File: config.mk
export PLATFORM = asap7
export DESIGN_NAME = vga_sync_generator_flat
export DESIGN_NICKNAME = d
export VERILOG_FILES = /design/src/rtl/vga_sync_generator_if.sv /design/src/rtl/vga_sync_generator.sv /design/src/flat_wrapper.sv
export SDC_FILE = /design/constraint.sdc
export NUM_CORES = 1
export LEC_CHECK = 0
export BUFFER_PORTS_ARGS = -buffer_cell BUFx2_ASAP7_75t_R
export CAP_MARGIN = 20
export CORE_MARGIN = 2
export CORE_UTILIZATION = 55
export CORNER = TC
export CTS_CLUSTER_SIZE = 10
export DETAILED_ROUTE_END_ITERATION = 10
export PLACE_DENSITY = 0.88
export SKIP_CTS_REPAIR_TIMING = 1
export SLEW_MARGIN = 20
export SYNTH_ARGS = -nofsm -noshare
export SYNTH_HDL_FRONTEND = slang
export SYNTH_SLANG_ARGS = --single-unit
File: constraint.sdc
# times in ps, capacitances in fF
create_clock -name clk_25MHz -period 510 [get_ports clk_25MHz]
set_input_delay 102 -clock clk_25MHz [delete_from_list [all_inputs] [get_ports clk_25MHz]]
set_output_delay 102 -clock clk_25MHz [all_outputs]
set_load 0.5 [all_outputs]
File: src/rtl/vga_sync_generator_if.sv
// ---------------------------------------------------------------------------
// vga_sync_generator_if
//
// Purpose:
//   Bundles the decoded VGA timing outputs of vga_sync_generator so that
//   they can be passed as one port to the pixel mux / VGA pin stage.
//
// Signals:
//   hsync, vsync   sync levels (stage 2)
//   video_on       inside the visible area (stage 2)
//   pixel_x/y      visible-area coordinates, 0 while blanked (stage 2)
//   img_addr       framebuffer read address (stage 1)
//   img_valid      BRAM data belongs to an in-window pixel (stage 2)
//   frame_start    pulse for count (0,0) (stage 2)
//   line_start     pulse for H=0 (stage 2)
//   frame_count    frame counter, only with VGA_SYNC_FRAME_CNT_EN defined
//
// Modports:
//   master  the sync generator, drives every signal
//   slave   the downstream consumer, reads every signal
// ---------------------------------------------------------------------------
interface vga_sync_generator_if #(
    parameter int ADDR_W = 17
);
    logic              hsync;
    logic              vsync;
    logic              video_on;
    logic [9:0]        pixel_x;
    logic [9:0]        pixel_y;
    logic [ADDR_W-1:0] img_addr;
    logic              img_valid;
    logic              frame_start;
    logic              line_start;
`ifdef VGA_SYNC_FRAME_CNT_EN
    logic [15:0]       frame_count;

    modport master (
        output hsync, vsync, video_on, pixel_x, pixel_y,
        output img_addr, img_valid, frame_start, line_start,
        output frame_count
    );

    modport slave (
        input hsync, vsync, video_on, pixel_x, pixel_y,
        input img_addr, img_valid, frame_start, line_start,
        input frame_count
    );
`else
    modport master (
        output hsync, vsync, video_on, pixel_x, pixel_y,
        output img_addr, img_valid, frame_start, line_start
    );

    modport slave (
        input hsync, vsync, video_on, pixel_x, pixel_y,
        input img_addr, img_valid, frame_start, line_start
    );
`endif
endinterface

File: src/rtl/vga_sync_generator.sv
// ---------------------------------------------------------------------------
// vga_sync_generator
//
// Purpose:
//   Decodes free-running horizontal/vertical counter values into registered
//   VGA sync, blanking and pixel-coordinate signals, and walks a framebuffer
//   read address across a rectangular image window. The address leaves at
//   stage 1 so it meets the BRAM address input; everything else leaves at
//   stage 2 so it lines up with the BRAM read data one cycle later.
//
// Ports:
//   clk_25MHz      in   pixel clock
//   reset          in   asynchronous, active-high
//   H_count_value  in   horizontal count, 0..H_TOTAL-1
//   V_count_value  in   vertical count, 0..V_TOTAL-1
//   vga            vga_sync_generator_if.master, all decoded outputs
//
// Configuration:
//   VGA_SYNC_FRAME_CNT_EN  when defined, adds vga.frame_count [15:0], a
//                          wrapping counter of frame_start pulses.
// ---------------------------------------------------------------------------
module vga_sync_generator #(
    parameter int H_ACTIVE = 640,
    parameter int H_FP     = 16,
    parameter int H_SYNC   = 96,
    parameter int H_BP     = 48,
    parameter int V_ACTIVE = 480,
    parameter int V_FP     = 10,
    parameter int V_SYNC   = 2,
    parameter int V_BP     = 33,
    parameter bit SYNC_POL = 1'b0,
    parameter int IMG_X0   = 160,
    parameter int IMG_Y0   = 120,
    parameter int IMG_W    = 320,
    parameter int IMG_H    = 240,
    parameter int ADDR_W   = 17
) (
    input  logic                 clk_25MHz,
    input  logic                 reset,
    input  logic [9:0]           H_count_value,
    input  logic [9:0]           V_count_value,
    vga_sync_generator_if.master vga
);

    localparam int H_TOTAL = H_ACTIVE + H_FP + H_SYNC + H_BP;
    localparam int V_TOTAL = V_ACTIVE + V_FP + V_SYNC + V_BP;

    localparam logic [9:0] H_TOTAL_C    = 10'(H_TOTAL);
    localparam logic [9:0] V_TOTAL_C    = 10'(V_TOTAL);
    localparam logic [9:0] H_ACTIVE_C   = 10'(H_ACTIVE);
    localparam logic [9:0] V_ACTIVE_C   = 10'(V_ACTIVE);
    localparam logic [9:0] HS_START_C   = 10'(H_ACTIVE + H_FP);
    localparam logic [9:0] HS_END_C     = 10'(H_ACTIVE + H_FP + H_SYNC - 1);
    localparam logic [9:0] VS_START_C   = 10'(V_ACTIVE + V_FP);
    localparam logic [9:0] VS_END_C     = 10'(V_ACTIVE + V_FP + V_SYNC - 1);
    localparam logic [9:0] WIN_X0_C     = 10'(IMG_X0);
    localparam logic [9:0] WIN_X1_C     = 10'(IMG_X0 + IMG_W);
    localparam logic [9:0] WIN_Y0_C     = 10'(IMG_Y0);
    localparam logic [9:0] WIN_Y1_C     = 10'(IMG_Y0 + IMG_H);

    localparam logic SYNC_IDLE = ~SYNC_POL;

    // Stage 0 decode (combinational from the incoming counts)
    logic h_in_range;
    logic v_in_range;
    logic hsync_active;
    logic vsync_active;
    logic video_on_d;
    logic in_window_d;
    logic window_origin;
    logic frame_start_d;
    logic line_start_d;

    // Stage 1 registers
    logic              s1_hsync;
    logic              s1_vsync;
    logic              s1_video_on;
    logic [9:0]        s1_pixel_x;
    logic [9:0]        s1_pixel_y;
    logic              s1_in_window;
    logic              s1_frame_start;
    logic              s1_line_start;
    logic [ADDR_W-1:0] addr_q;
    logic              armed;

    // Stage 2 registers
    logic              s2_hsync;
    logic              s2_vsync;
    logic              s2_video_on;
    logic [9:0]        s2_pixel_x;
    logic [9:0]        s2_pixel_y;
    logic              s2_img_valid;
    logic              s2_frame_start;
    logic              s2_line_start;

    // Counts outside the legal frame are treated as blanking: both sync
    // windows require the pair to be in range, and since the image window
    // lies inside the visible area such counts never touch the address.
    always_comb begin
        h_in_range    = (H_count_value < H_TOTAL_C);
        v_in_range    = (V_count_value < V_TOTAL_C);
        hsync_active  = h_in_range && v_in_range &&
                        (H_count_value >= HS_START_C) &&
                        (H_count_value <= HS_END_C);
        vsync_active  = h_in_range && v_in_range &&
                        (V_count_value >= VS_START_C) &&
                        (V_count_value <= VS_END_C);
        video_on_d    = (H_count_value < H_ACTIVE_C) &&
                        (V_count_value < V_ACTIVE_C);
        in_window_d   = (H_count_value >= WIN_X0_C) &&
                        (H_count_value <  WIN_X1_C) &&
                        (V_count_value >= WIN_Y0_C) &&
                        (V_count_value <  WIN_Y1_C);
        window_origin = (H_count_value == WIN_X0_C) &&
                        (V_count_value == WIN_Y0_C);
        frame_start_d = (H_count_value == 10'd0) && (V_count_value == 10'd0);
        line_start_d  = (H_count_value == 10'd0) && v_in_range;
    end

    // Stage 1: register the decoded timing so it can travel alongside the
    // BRAM address for one cycle.
    always_ff @(posedge clk_25MHz or posedge reset) begin
        if (reset) begin
            s1_hsync       <= SYNC_IDLE;
            s1_vsync       <= SYNC_IDLE;
            s1_video_on    <= 1'b0;
            s1_pixel_x     <= '0;
            s1_pixel_y     <= '0;
            s1_in_window   <= 1'b0;
            s1_frame_start <= 1'b0;
            s1_line_start  <= 1'b0;
        end else begin
            s1_hsync       <= hsync_active ? SYNC_POL : SYNC_IDLE;
            s1_vsync       <= vsync_active ? SYNC_POL : SYNC_IDLE;
            s1_video_on    <= video_on_d;
            s1_pixel_x     <= video_on_d ? H_count_value : 10'd0;
            s1_pixel_y     <= video_on_d ? V_count_value : 10'd0;
            s1_in_window   <= in_window_d;
            s1_frame_start <= frame_start_d;
            s1_line_start  <= line_start_d;
        end
    end

    // Framebuffer address walker. The window is scanned in raster order, so
    // a counter that restarts at the origin and steps on every in-window
    // count reproduces (V-Y0)*W + (H-X0) without a multiplier. Because the
    // origin always reloads zero, the address never runs past the last
    // window pixel into the next frame.
    always_ff @(posedge clk_25MHz or posedge reset) begin
        if (reset) begin
            addr_q <= '0;
        end else if (window_origin) begin
            addr_q <= '0;
        end else if (in_window_d) begin
            addr_q <= addr_q + ADDR_W'(1);
        end
    end

    // The address is only trustworthy once it has been reloaded at an
    // origin; until then img_valid is suppressed so no pixel is shown from
    // a stale address (e.g. after a reset released mid-frame).
    always_ff @(posedge clk_25MHz or posedge reset) begin
        if (reset) begin
            armed <= 1'b0;
        end else if (window_origin) begin
            armed <= 1'b1;
        end
    end

    // Stage 2: final output registers, aligned with BRAM read data.
    always_ff @(posedge clk_25MHz or posedge reset) begin
        if (reset) begin
            s2_hsync       <= SYNC_IDLE;
            s2_vsync       <= SYNC_IDLE;
            s2_video_on    <= 1'b0;
            s2_pixel_x     <= '0;
            s2_pixel_y     <= '0;
            s2_img_valid   <= 1'b0;
            s2_frame_start <= 1'b0;
            s2_line_start  <= 1'b0;
        end else begin
            s2_hsync       <= s1_hsync;
            s2_vsync       <= s1_vsync;
            s2_video_on    <= s1_video_on;
            s2_pixel_x     <= s1_pixel_x;
            s2_pixel_y     <= s1_pixel_y;
            s2_img_valid   <= s1_in_window && armed;
            s2_frame_start <= s1_frame_start;
            s2_line_start  <= s1_line_start;
        end
    end

`ifdef VGA_SYNC_FRAME_CNT_EN
    logic [15:0] frame_cnt_q;

    // Steps on the same edge that raises frame_start, so the new count is
    // visible during the pulse. Wraps naturally at 16 bits.
    always_ff @(posedge clk_25MHz or posedge reset) begin
        if (reset) begin
            frame_cnt_q <= '0;
        end else if (s1_frame_start) begin
            frame_cnt_q <= frame_cnt_q + 16'd1;
        end
    end

    assign vga.frame_count = frame_cnt_q;
`endif

    assign vga.hsync       = s2_hsync;
    assign vga.vsync       = s2_vsync;
    assign vga.video_on    = s2_video_on;
    assign vga.pixel_x     = s2_pixel_x;
    assign vga.pixel_y     = s2_pixel_y;
    assign vga.img_addr    = addr_q;
    assign vga.img_valid   = s2_img_valid;
    assign vga.frame_start = s2_frame_start;
    assign vga.line_start  = s2_line_start;

endmodule
File: src/flat_wrapper.sv
// flat-port wrapper written by rule: the top's interface ports become plain ports
module vga_sync_generator_flat 
#(
    parameter int H_ACTIVE = 640,
    parameter int H_FP     = 16,
    parameter int H_SYNC   = 96,
    parameter int H_BP     = 48,
    parameter int V_ACTIVE = 480,
    parameter int V_FP     = 10,
    parameter int V_SYNC   = 2,
    parameter int V_BP     = 33,
    parameter bit SYNC_POL = 1'b0,
    parameter int IMG_X0   = 160,
    parameter int IMG_Y0   = 120,
    parameter int IMG_W    = 320,
    parameter int IMG_H    = 240,
    parameter int ADDR_W   = 17
)
  (clk_25MHz, reset, H_count_value, V_count_value, vga_hsync, vga_vsync, vga_video_on, vga_pixel_x, vga_pixel_y, vga_img_addr, vga_img_valid, vga_frame_start, vga_line_start);
  vga_sync_generator_if #(.ADDR_W(ADDR_W)) vga_i ();
  input  logic clk_25MHz;
  input  logic reset;
  input  logic [9:0] H_count_value;
  input  logic [9:0] V_count_value;
  output wire logic [$bits(vga_i.hsync)-1:0] vga_hsync;
  output wire logic [$bits(vga_i.vsync)-1:0] vga_vsync;
  output wire logic [$bits(vga_i.video_on)-1:0] vga_video_on;
  output wire logic [$bits(vga_i.pixel_x)-1:0] vga_pixel_x;
  output wire logic [$bits(vga_i.pixel_y)-1:0] vga_pixel_y;
  output wire logic [$bits(vga_i.img_addr)-1:0] vga_img_addr;
  output wire logic [$bits(vga_i.img_valid)-1:0] vga_img_valid;
  output wire logic [$bits(vga_i.frame_start)-1:0] vga_frame_start;
  output wire logic [$bits(vga_i.line_start)-1:0] vga_line_start;
  assign vga_hsync = vga_i.hsync;
  assign vga_vsync = vga_i.vsync;
  assign vga_video_on = vga_i.video_on;
  assign vga_pixel_x = vga_i.pixel_x;
  assign vga_pixel_y = vga_i.pixel_y;
  assign vga_img_addr = vga_i.img_addr;
  assign vga_img_valid = vga_i.img_valid;
  assign vga_frame_start = vga_i.frame_start;
  assign vga_line_start = vga_i.line_start;
  vga_sync_generator #(.H_ACTIVE(H_ACTIVE), .H_FP(H_FP), .H_SYNC(H_SYNC), .H_BP(H_BP), .V_ACTIVE(V_ACTIVE), .V_FP(V_FP), .V_SYNC(V_SYNC), .V_BP(V_BP), .SYNC_POL(SYNC_POL), .IMG_X0(IMG_X0), .IMG_Y0(IMG_Y0), .IMG_W(IMG_W), .IMG_H(IMG_H), .ADDR_W(ADDR_W)) u_core (.clk_25MHz(clk_25MHz), .reset(reset), .H_count_value(H_count_value), .V_count_value(V_count_value), .vga(vga_i));
endmodule
# Word level (Yosys, flattened, before mapping)
# Cells that the tools add are included.
op_classes:
  shifts: 0
  n_mux: 6
  n_reduce_logical: 16
  div: 0
  order_cmp: 12
  n_eq_ne: 2
  n_mul: 0
  bitwise: 0
  add_sub_neg: 1
op_table:
  columns: ["operator", "count"]
  rows:
  - ["17-bit 2-to-1 mux", 2]
  - ["10-bit less-than comparator, second input constant", 3]
  - ["10-bit by 9-bit less-than comparator with 1-bit output, second input constant", 3]
  - ["10-bit zero test", 2]
  - ["10-bit 2-to-1 mux", 2]
  - ["17-bit by 1-bit adder with 17-bit output, second input constant", 1]
  - ["1-bit logical AND", 13]
  - ["10-bit by 7-bit equality test with 1-bit output, second input constant", 1]
  - ["10-bit by 8-bit equality test with 1-bit output, second input constant", 1]
  - ["10-bit >= comparator, second input constant", 1]
  - ["10-bit by 7-bit >= comparator with 1-bit output, second input constant", 1]
  - ["10-bit by 8-bit >= comparator with 1-bit output, second input constant", 1]
  - ["10-bit by 9-bit >= comparator with 1-bit output, second input constant", 1]
  - ["10-bit less-or-equal comparator, second input constant", 1]
  - ["10-bit by 9-bit less-or-equal comparator with 1-bit output, second input constant", 1]
  - ["1-bit 2-to-1 mux", 2]
  - ["2-bit nonzero test", 1]
word_totals:
  latch_bits: 0
  rom_bits: 0
  in_bits: 22
  elab_cells: 55
  ram_bits: 0
  register_bits: 70
  n_memories: 0

# Longest topological paths before layout
# Gate-level depths: netlist (run 1).
logic_depth:
  depth_word: 6
  depth_mapped: 9
  mapped_depth_nobuf: 6

# Least setup slack after synthesis (run 1)
# No wires, ideal clock.
synth_path:
  kind: "input to register"
  from: "in H_count_value[7]"
  to: "reg u_core.addr_q[9], in the netlist u_core.vga.img_addr[9]"
  path_stages: 9
  setup_ps: 19.0
  n_path_buf: 3
  slack_ps: 187.7
  arrival_ps: 303.3
  required_time_ps: 491.0
  cell_sequence: "BUFx2 AND4x1 AO211x2 OR3x1 BUFx3 INVx2 BUFx4f AND4x1 AO21x1"
synth_via:
  elab_chain_cells: 5
  elab_cells_between_ends: 9
  classes_between: "order compare: 2; eq/ne: 1; mux: 1; reduce/logical: 5"
synth_lines:
  columns: ["element", "line", "rtl"]
  rows:
  - ["start, declared", "flat_wrapper.sv:23", "input logic [9:0] H_count_value;"]
  - ["10-bit by 8-bit >= comparator with 1-bit output / 10-bit by 9-bit less-than comparator with 1-bit output (equally long branches)", "vga_sync_generator.sv:110, vga_sync_generator.sv:111", null]
  - ["1-bit logical AND *", "vga_sync_generator.sv:110", "in_window_d = (H_count_value >= WIN_X0_C) &&"]
  - ["1-bit logical AND *", "vga_sync_generator.sv:111", "(H_count_value < WIN_X1_C) &&"]
  - ["1-bit logical AND *", "vga_sync_generator.sv:112", "(V_count_value >= WIN_Y0_C) &&"]
  - ["via u_core.in_window_d", "vga_sync_generator.sv:69", "logic in_window_d;"]
  - ["2-bit nonzero test (no source line) *", null, null]
  - ["end signal, assigned", "vga_sync_generator.sv:155", "addr_q <= addr_q + ADDR_W'(1);"]
  - ["end, declared", "vga_sync_generator.sv:83", "logic [ADDR_W-1:0] addr_q;"]
# Mark *: on every way through the listed nets, which the timed path passes. The rest lies on a longest branch.
# A chain may end at the register's enable or synchronous reset.

# Worst setup path in the final report (run 1)
layout_path:
  from: "in H_count_value[0]"
  to: "reg u_core.addr_q[5], in the netlist u_core.vga.img_addr[5]"
layout_via:
  elab_chain_cells: 5
  elab_cells_between_ends: 9
  classes_between: "order compare: 2; eq/ne: 1; mux: 1; reduce/logical: 5"
layout_lines:
  columns: ["element", "line"]
  rows:
  - ["10-bit by 8-bit >= comparator with 1-bit output / 10-bit by 9-bit less-than comparator with 1-bit output (equally long branches)", "vga_sync_generator.sv:110, vga_sync_generator.sv:111"]
  - ["1-bit logical AND", "vga_sync_generator.sv:110"]
  - ["1-bit logical AND", "vga_sync_generator.sv:111"]
  - ["1-bit logical AND", "vga_sync_generator.sv:112"]
  - ["2-bit nonzero test (no source line)", null]
# Parallel ways exist; a longest one is shown, timed or not.

==> results of run 1 <==
## flip-flops by register name, indices dropped and copies added, names as in the netlist
register,count
u_core.s1_hsync,1
u_core.vga.line_start,1
u_core.vga.pixel_y,9
u_core.vga.img_addr,17
u_core.s1_pixel_x,10
u_core.vga.img_valid,1
u_core.s1_pixel_y,9
u_core.s1_line_start,1
u_core.s1_frame_start,1
u_core.s1_video_on,1
u_core.s1_vsync,1
u_core.vga.frame_start,1
u_core.vga.video_on,1
u_core.vga.pixel_x,10
u_core.vga.hsync,1
u_core.armed,1
u_core.vga.vsync,1
u_core.s1_in_window,1
## per-layer routing
metal	share of wire	global-route usage	vias up
M1	-	-	1104
M2	0.33	0.120	1526
M3	0.50	0.118	170
M4	0.11	0.0285	48
M5	0.055	0.0267	0
M6	0	0	0
M7	0	0	-
## cell usage after synthesis (all sizes together)
library cell,n,area share
OAI21,3,0.0082
OA211,2,0.0055
AND5,2,0.0055
OA21,4,0.0096
AOI211,1,0.0041
NAND2,3,0.0062
BUF,11,0.022
AO32,7,0.019
AO21,14,0.029
AND3,7,0.014
AO211,1,0.0055
OR3,17,0.035
XNOR2,1,0.0038
AO22,1,0.0031
AND4,5,0.012
DFFASRHQN,68,0.60
INV,79,0.081
NOR2,10,0.021
TIELO,1,0.0010
OR2,7,0.014
AO221,2,0.0068
AND2,23,0.047
AOI21,1,0.0027
OR4,8,0.019
OR5,7,0.019
TIEHI,1,0.0010
## kinds of logic (layout without fill, tap and decap cells)
| family | count (synthesis) | after routing | synth area share |
|---|---|---|---|
| XOR/XNOR | 1 | 1 | 0.00376 |
| AO/OA/AOI/OAI | 36 | 36 | 0.0933 |
| other | 2 | 69 | 0.00205 |
| buffers and inverters | 90 | 162 | 0.104 |
| AND/OR/NAND/NOR | 89 | 89 | 0.193 |
| flip-flops | 68 | 68 | 0.604 |
## final cells by class
| cell class | count | share of cell area |
|---|---|---|
| tie cells | 69 | 0.0565 |
| well taps | 64 | 0.0349 |
| clock inverters | 4 | 0.00682 |
| multi-input cells | 126 | 0.232 |
| flip-flops and latches | 68 | 0.482 |
| inverters | 79 | 0.0652 |
| repair buffers | 67 | 0.100 |
| clock buffers | 12 | 0.0226 |
## path summary, 6_finish.rpt
path	from	end
max	H_count_value[0]	u_core.vga.img_addr[5]
min	u_core.s1_pixel_x[5]	u_core.vga.pixel_x[5]
min reg2reg	u_core.s1_pixel_x[5]	u_core.vga.pixel_x[5]
max in group asynchronous	reset	u_core.vga.img_addr[7]
max reg2reg	u_core.vga.img_addr[0]	u_core.vga.img_addr[7]
min in group asynchronous	reset	u_core.vga.img_valid
## metrics by stage
stage / util / std cells / cell area, sq um / setup WS, ps
final: 0.707 / 489 / 53.5 / 175
after global routing: 0.707 / 489 / 53.5 / 168
after CTS: 0.699 / 487 / 52.9 / 176
after detailed placement: 0.679 / 471 / 51.3 / 112
after global placement: 0.679 / 471 / 51.3 / 118
after floorplan: - / 353 / 45.6 / 143
## worst max-delay path, delay by kind of cell
family / cells / cell delay (ps)
simple gates: 4 / 239
buf+inv: 1 / 16
compound gates: 1 / 30
## power by group
group / internal (uW) / switching [uW]
Sequential: 118 / 7.15
Combinational: 22.1 / 28.3
Clock: 43.1 / 56.7
==> flow_summary.yaml, run 1 <==
run_status:
  status: "completed"
clock_network:
  cts_tree: "done"
  cts_root_buf: "BUFx2"
  cts_buffers: 9
  clk_latency_ps: 64
  clock_path_buffers: 2
  ctsHtreeMaxLevel: 3
  clk_pin_slew_ps: 35
  clock-sinks: 68
global_route:
  first_global_vias: 2701
  grt_use_total: 0.0599
  grt_pass1_wl_um: 1280
  grt_max_degree: 55
  globalRouteOverflowTotal: 0
yosys:
  syn_area_per_cell_sq_um: 0.149
  synth_seq_cells: 68
  syn_inst: 286
  yosys_warnings: 1
  yosysSeqAreaShare: 0.604
  yosysUniqueCellTypes: 30
  synth_area_sq_um: 42.7
critical_path:
  cp_slowest_cell: "OR5x1"
  cp_cell_sequence: "BUFx2 -> OR4x1 -> OR3x1 -> OR5x1 -> AND5x1 -> AO221x1"
  critPathCaptureType: "register"
  critical-path-max-stage-delay_ps: 105
  cp.required_ps: 565
  reg2reg_slack_ps: 197
  r2r_cells: 5
  critPathArrivalTime_ps: 391
  path_max_fanout: 24
  critical_path_class: "in -> reg"
  cp-start-kind: "primary input"
job:
  drv_cap: 0
cells_and_area:
  antenna_cells: 0
  n_fill_cell: 395
  layout_common_cells: "77 x INVx1, 72 x BUFx2, 68 x DFFASRHQNx1, 68 x TIEHIx1, 23 x AND2x2"
  final_common_cell: "INVx1"
  nets: 442
  multiInputGateArea_sq_um: 12.4
  drive_gt1_frac: 0.289
  regArea_sq_um: 25.8
  syn2layout_area_growth_pct: 25.3
sta:
  maxSlewHeadroom: 0.421
  min_period_ps: 335
  period_share: 0.658
  setup_viol: 0
  fin_skew_ps: 5.90
  final_hold_viol_count: 0
  fin_hold_ws_ps: 40.2
  fin_tns_setup_ps: 0
  clock.fmax_ghz: 2.98
  rsz0062_at_grt: "false"
  finalMaxSlewViolations: 0
  tightest_slew_ps: 185
place:
  portBuffers: 63
  hpwl_um: 596
  gp_congestion: 0.555
pwr:
  peakVddDrop_uv: 1460
  p_leak_uw: 0.0345
  pwr_density_cell_nw_per_um2: 5150
  power_uw: 275
floorplan:
  core_sq_um: 75.6
  num_rows: 32
  die_h_um: 12.8
  die_area_sq_um: 164
  die_w_um: 12.8
  ios: 65
  start_util: 0.564
routing:
  m2_length_um: 257
  antenna_left: 0
  drt_iter0_drc: 154
  firstDrtPassIters: 2
  via_per_inst: 5.82
  wl_m3_um: 387
  wirelength_um: 776
  wl_per_cell_um: 1.59
  vias: 2848
  drcViolationCount: 0
  wl_m4_um: 87
min_path:
  holdPathStages: 1
  hold_class: "reg -> reg"
(Power assumes the default switching activity.)
==> run 2, diff against run 1 <==
- clock period: 510 -> 310 ps (I/O delays scaled with it)
==> flow_summary.yaml, run 2 (synthesis results as in run 1) <==
clock_network:
  clk_pin_slew_ps: 34
  ctsHtreeMaxLevel: 3
  cts_root_buf: "BUFx2"
  cts_buffers: 9
  clock-sinks: 68
  clk_latency_ps: 63
  cts_tree: "done"
  clock_path_buffers: 2
cells_and_area:
  largest_reg_flops: 17
  syn2layout_area_growth_pct: 25.9
  regArea_sq_um: 25.8
  drive_gt1_frac: 0.304
  finalNonFillerCells: 498
  final_common_cell: "INVx1"
  multiInputGateArea_sq_um: 12.4
  antenna_cells: 0
  nets: 451
  n_fill_cell: 421
  layout_common_cells: "77 x INVx1, 73 x BUFx2, 68 x DFFASRHQNx1, 68 x TIEHIx1, 23 x AND2x2"
routing:
  wl_m4_um: 87
  drcViolationCount: 0
  antenna_left: 0
  firstDrtPassIters: 3
  wl_m3_um: 392
  drt_iter0_drc: 46
  wl_per_cell_um: 1.56
  via_per_inst: 5.82
  m2_length_um: 247
  vias: 2897
  wirelength_um: 778
critical_path:
  r2r_cells: 5
  cp.required_ps: 370
  reg2reg_to: "u_core.vga.img_addr[13]"
  path_max_fanout: 6
  critical_path_class: "reg -> reg"
  critPathCaptureType: "register"
  cp-start-kind: "register"
  critPathArrivalTime_ps: 357
  startpoint: "u_core.vga.img_addr[5]"
  reg2reg_slack_ps: 13
  r2r_start: "u_core.vga.img_addr[5]"
run_status:
  status: "completed"
global_route:
  grt_use_total: 0.0604
  grt_max_degree: 39
  globalRouteOverflowTotal: 0
  grt_pass1_wl_um: 1290
  first_global_vias: 2766
sta:
  clock.fmax_ghz: 3.36
  final_hold_viol_count: 0
  setup_viol: 0
  finalMaxSlewViolations: 0
  period_share: 0.959
  maxSlewHeadroom: 0.763
  fin_tns_setup_ps: 0
  fin_skew_ps: 5.72
  rsz0062_at_grt: "false"
  min_period_ps: 297
  tightest_slew_ps: 75.9
pwr:
  p_leak_uw: 0.0351
  peakVddDrop_uv: 2360
  switchingPower_uw: 153
  seq_power_share: 0.460
  internal-power_uw: 288
  pwr_density_cell_nw_per_um2: 8220
  clkPwrFrac: 0.334
  swShare: 0.348
  p_comb_frac: 0.206
floorplan:
  ios: 65
  die_area_sq_um: 164
  start_util: 0.564
  die_h_um: 12.8
  die_w_um: 12.8
  core_sq_um: 75.6
  num_rows: 32
place:
  hpwl_um: 618
  gp_congestion: 0.553
  portBuffers: 63
  placed_cells: 482
min_path:
  hold_class: "in -> async"
job:
  drv_cap: 0
## run 2: cell types whose count changed in the layout (fill, tap and decap cells not counted)
cell     change
BUFx12f      -1
BUFx16f      -1
BUFx2        +1
BUFx3        +9
BUFx6f       +2
BUFx8        -2
INVx3        +1
INVx4        +1
INVx5        -1
## run 2: through the flow
stage          setup slack (ps)   util  instance area (sq um)  total power (uW)  hold WS [ps]
5_1_grt                    5.29  0.711                   53.7               457          3.75
6_report                   12.6  0.711                   53.7               442          6.39
3_3_place_gp               7.37  0.693                   52.4               299          46.7
4_1_cts                    14.8  0.711                   53.7               443          5.78
3_5_place_dp               5.45  0.693                   52.4               301          47.0
2_1_floorplan              22.2      -                   45.6               266          46.6
## run 2: how the worst max path moves through the flow
stage | end | slack [ps] | cells after the start
after CTS | u_core.vga.img_addr[13] | 15 | 5
after global routing | u_core.vga.img_addr[13] | 5 | 5
after global placement | u_core.vga.img_addr[5] | 7 | 7
after detailed placement | u_core.vga.img_addr[5] | 5 | 7
final | u_core.vga.img_addr[13] | 13 | 5
after floorplan | u_core.vga.img_addr[7] | 22 | 5
## run 2: power by group through the flow
stage	Combinational, uW	Clock [uW]	Sequential [uW]
detailed placement	91.2	0	209
global route	97.9	155	204
floorplan	54.5	0	211
global placement	89.7	0	209
finish	91.1	147	203
CTS	91.5	148	203
## run 2: critical path, cell delays in order, from the launching register on
cell and delay, ps:
DFFASRHQNx1 75, OR5x1 61, OR3x1 48, OR5x1 57, AO21x1 24, AO32x1 29
## run 2: routing by layer
metal	track usage	vias to the layer above	part of all wire
M7	0	-	0
M6	0	0	0
M5	0.0302	0	0.066
M4	0.0239	48	0.11
M3	0.124	187	0.50
M2	0.118	1540	0.32
M1	-	1122	-
## run 2: area by class of cell
class | count | area share
timing repair buffer | 76 | 0.109
clock buffer | 11 | 0.0174
inverter | 79 | 0.0649
sequential | 68 | 0.480
tap | 64 | 0.0347
clock inverter | 5 | 0.00787
tie | 69 | 0.0562
multi-input combinational | 126 | 0.230
==> run 3, diff against run 2 <==
- ABC_AREA: unset -> 1
- PLACE_DENSITY: 0.88 -> 0.87
==> flow_summary.yaml, run 3 <==
run_status:
  status: "completed"
clock_network:
  clock_path_buffers: 2
  cts_root_buf: "BUFx2"
  clk_latency_ps: 64
  clock-sinks: 68
  ctsHtreeMaxLevel: 3
  cts_tree: "done"
  clk_pin_slew_ps: 35
  cts_buffers: 9
yosys:
  synth.area.top_cells: "DFFASRHQNx1 51%, NOR2x1 7.5%, INVx1 6.6%"
  yosysSeqAreaShare: 0.512
  syn_inst: 349
  yosysMostFrequentCell: "INVx1"
  synth_top_area_frac: 0.512
  syn_area_per_cell_sq_um: 0.144
  yosys_warnings: 1
  async_flop_share: 1.00
  yosysUniqueCellTypes: 31
  synthFlopType: "DFFASRHQNx1"
  synth_area_leader_cell: "DFFASRHQNx1"
  synth_area_sq_um: 50.3
  synth_seq_cells: 68
  ys_top_cells_by_count: "76 x INVx1, 68 x DFFASRHQNx1, 43 x NOR2x1"
cells_and_area:
  nets: 509
  multiInputGateArea_sq_um: 19.5
  antenna_cells: 0
  finalNonFillerCells: 560
  syn2layout_area_growth_pct: 21.4
  regArea_sq_um: 25.8
  final_common_cell: "INVx1"
  layout_common_cells: "75 x INVx1, 72 x BUFx2, 68 x DFFASRHQNx1, 68 x TIEHIx1, 43 x NOR2x1"
  largest_reg_flops: 17
  final_util: 0.700
  n_fill_cell: 478
  drive_gt1_frac: 0.295
floorplan:
  ios: 65
  start_util: 0.577
  die_w_um: 13.6
  die_h_um: 13.6
  num_rows: 34
  core_sq_um: 87.2
  die_area_sq_um: 184
sta:
  fin_hold_ws_ps: 15.4
  fin_skew_ps: 5.79
  final_hold_viol_count: 0
  tightest_slew_ps: 145
  finalMaxSlewViolations: 0
  maxSlewHeadroom: 0.548
  fin_tns_setup_ps: 0
  period_share: 0.847
  rsz0062_at_grt: "false"
  clock.fmax_ghz: 3.81
  setup_viol: 0
  min_period_ps: 263
routing:
  drt_iter0_drc: 65
  firstDrtPassIters: 4
  wl_m4_um: 80
  antenna_left: 0
  vias: 3125
  drcViolationCount: 0
  via_per_inst: 5.58
  wl_per_cell_um: 1.57
  wirelength_um: 880
  m2_length_um: 314
  highest_layer: "M5"
  wl_m3_um: 435
pwr:
  p_leak_uw: 0.0401
  pwr_density_cell_nw_per_um2: 8930
  peakVddDrop_uv: 2550
  power_uw: 545
place:
  hpwl_um: 717
  placed_cells: 544
  gp_congestion: 0.550
  portBuffers: 63
critical_path:
  cp_cell_sequence: "INVx1 -> BUFx2"
  critPathArrivalTime_ps: 201
  critical-path-max-stage-delay_ps: 84
  path_buf_inv: 2
  reg2reg_slack_ps: 51
  cp-start-kind: "register"
  critPathCaptureType: "output pin"
  critical_path_class: "reg -> out"
  path_delay_family: "flip-flops"
  cp_slowest_cell: "DFFASRHQNx1"
  cp.required_ps: 248
  path_max_fanout: 4
global_route:
  globalRouteOverflowTotal: 0
  grt_max_degree: 30
  first_global_vias: 3014
  grt_pass1_wl_um: 1430
  grt_use_total: 0.0610
min_path:
  hold_class: "in -> reg"
job:
  drv_cap: 0
-- run 3: cell count changes in the layout (fill, tap and decap cells not counted), sizes merged, moves of 5 or more --
cell,before,now
BUF,87,82
NOR2,10,48
XOR2,0,10
OR5,7,1
OR4,8,1
NAND2,3,45
AOI21,1,6
OR3,17,7
NAND3,0,8
AO32,7,0
OAI21,3,19
OR2,7,1
AO21,14,1
-- run 3: layout make-up --
type,count,area share
clock inverters,3,0.00454
well taps,68,0.0325
flip-flops and latches,68,0.422
inverters,83,0.0631
repair buffers,69,0.0848
tie cells,69,0.0494
multi-input cells,187,0.319
clock buffers,13,0.0241
-- run 3: stage by stage --
stage | setup WS, ps | instance area, sq um
CTS | 44.3 | 61.0
floorplan | 51.3 | 53.2
global route | 35.5 | 61.0
global placement | 34.4 | 59.3
detailed placement | 27.2 | 59.3
finish | 47.4 | 61.0
-- run 3: final timing paths --
check	start	to	cells past startpoint
setup / recovery	u_core.vga.img_addr[8]	vga_img_addr[8]	2
hold / removal	H_count_value[1]	u_core.s1_pixel_x[1]	2
min in group asynchronous	reset	u_core.vga.pixel_y[2]	2
max in group asynchronous	reset	u_core.vga.img_addr[8]	3
hold reg to reg	u_core.s1_pixel_y[1]	u_core.vga.pixel_y[1]	1
setup reg to reg	u_core.vga.img_addr[1]	u_core.vga.img_addr[15]	8
-- run 3: per-layer routing --
metal	vias up	track usage
M1	1225	-
M2	1693	0.125
M3	164	0.125
M4	43	0.0211
M5	0	0.0265
M6	0	0
M7	-	0
-- run 3: cell families (layout without fill, tap and decap cells) --
kind of cell | count (synthesis) | after routing | synth area share
flip-flops | 68 | 68 | 0.512
XOR/XNOR | 10 | 10 | 0.0319
other | 2 | 69 | 0.00174
AND/OR/NAND/NOR | 149 | 149 | 0.290
AO/OA/AOI/OAI | 28 | 28 | 0.0652
buffers and inverters | 92 | 168 | 0.0983
-- run 3: where the power goes --
| group | switching [uW] | total (uW) | internal, uW |
|---|---|---|---|
| logic | 78.4 | 141 | 62.8 |
| registers | 18.1 | 221 | 203 |
| clock network | 94.8 | 183 | 87.9 |
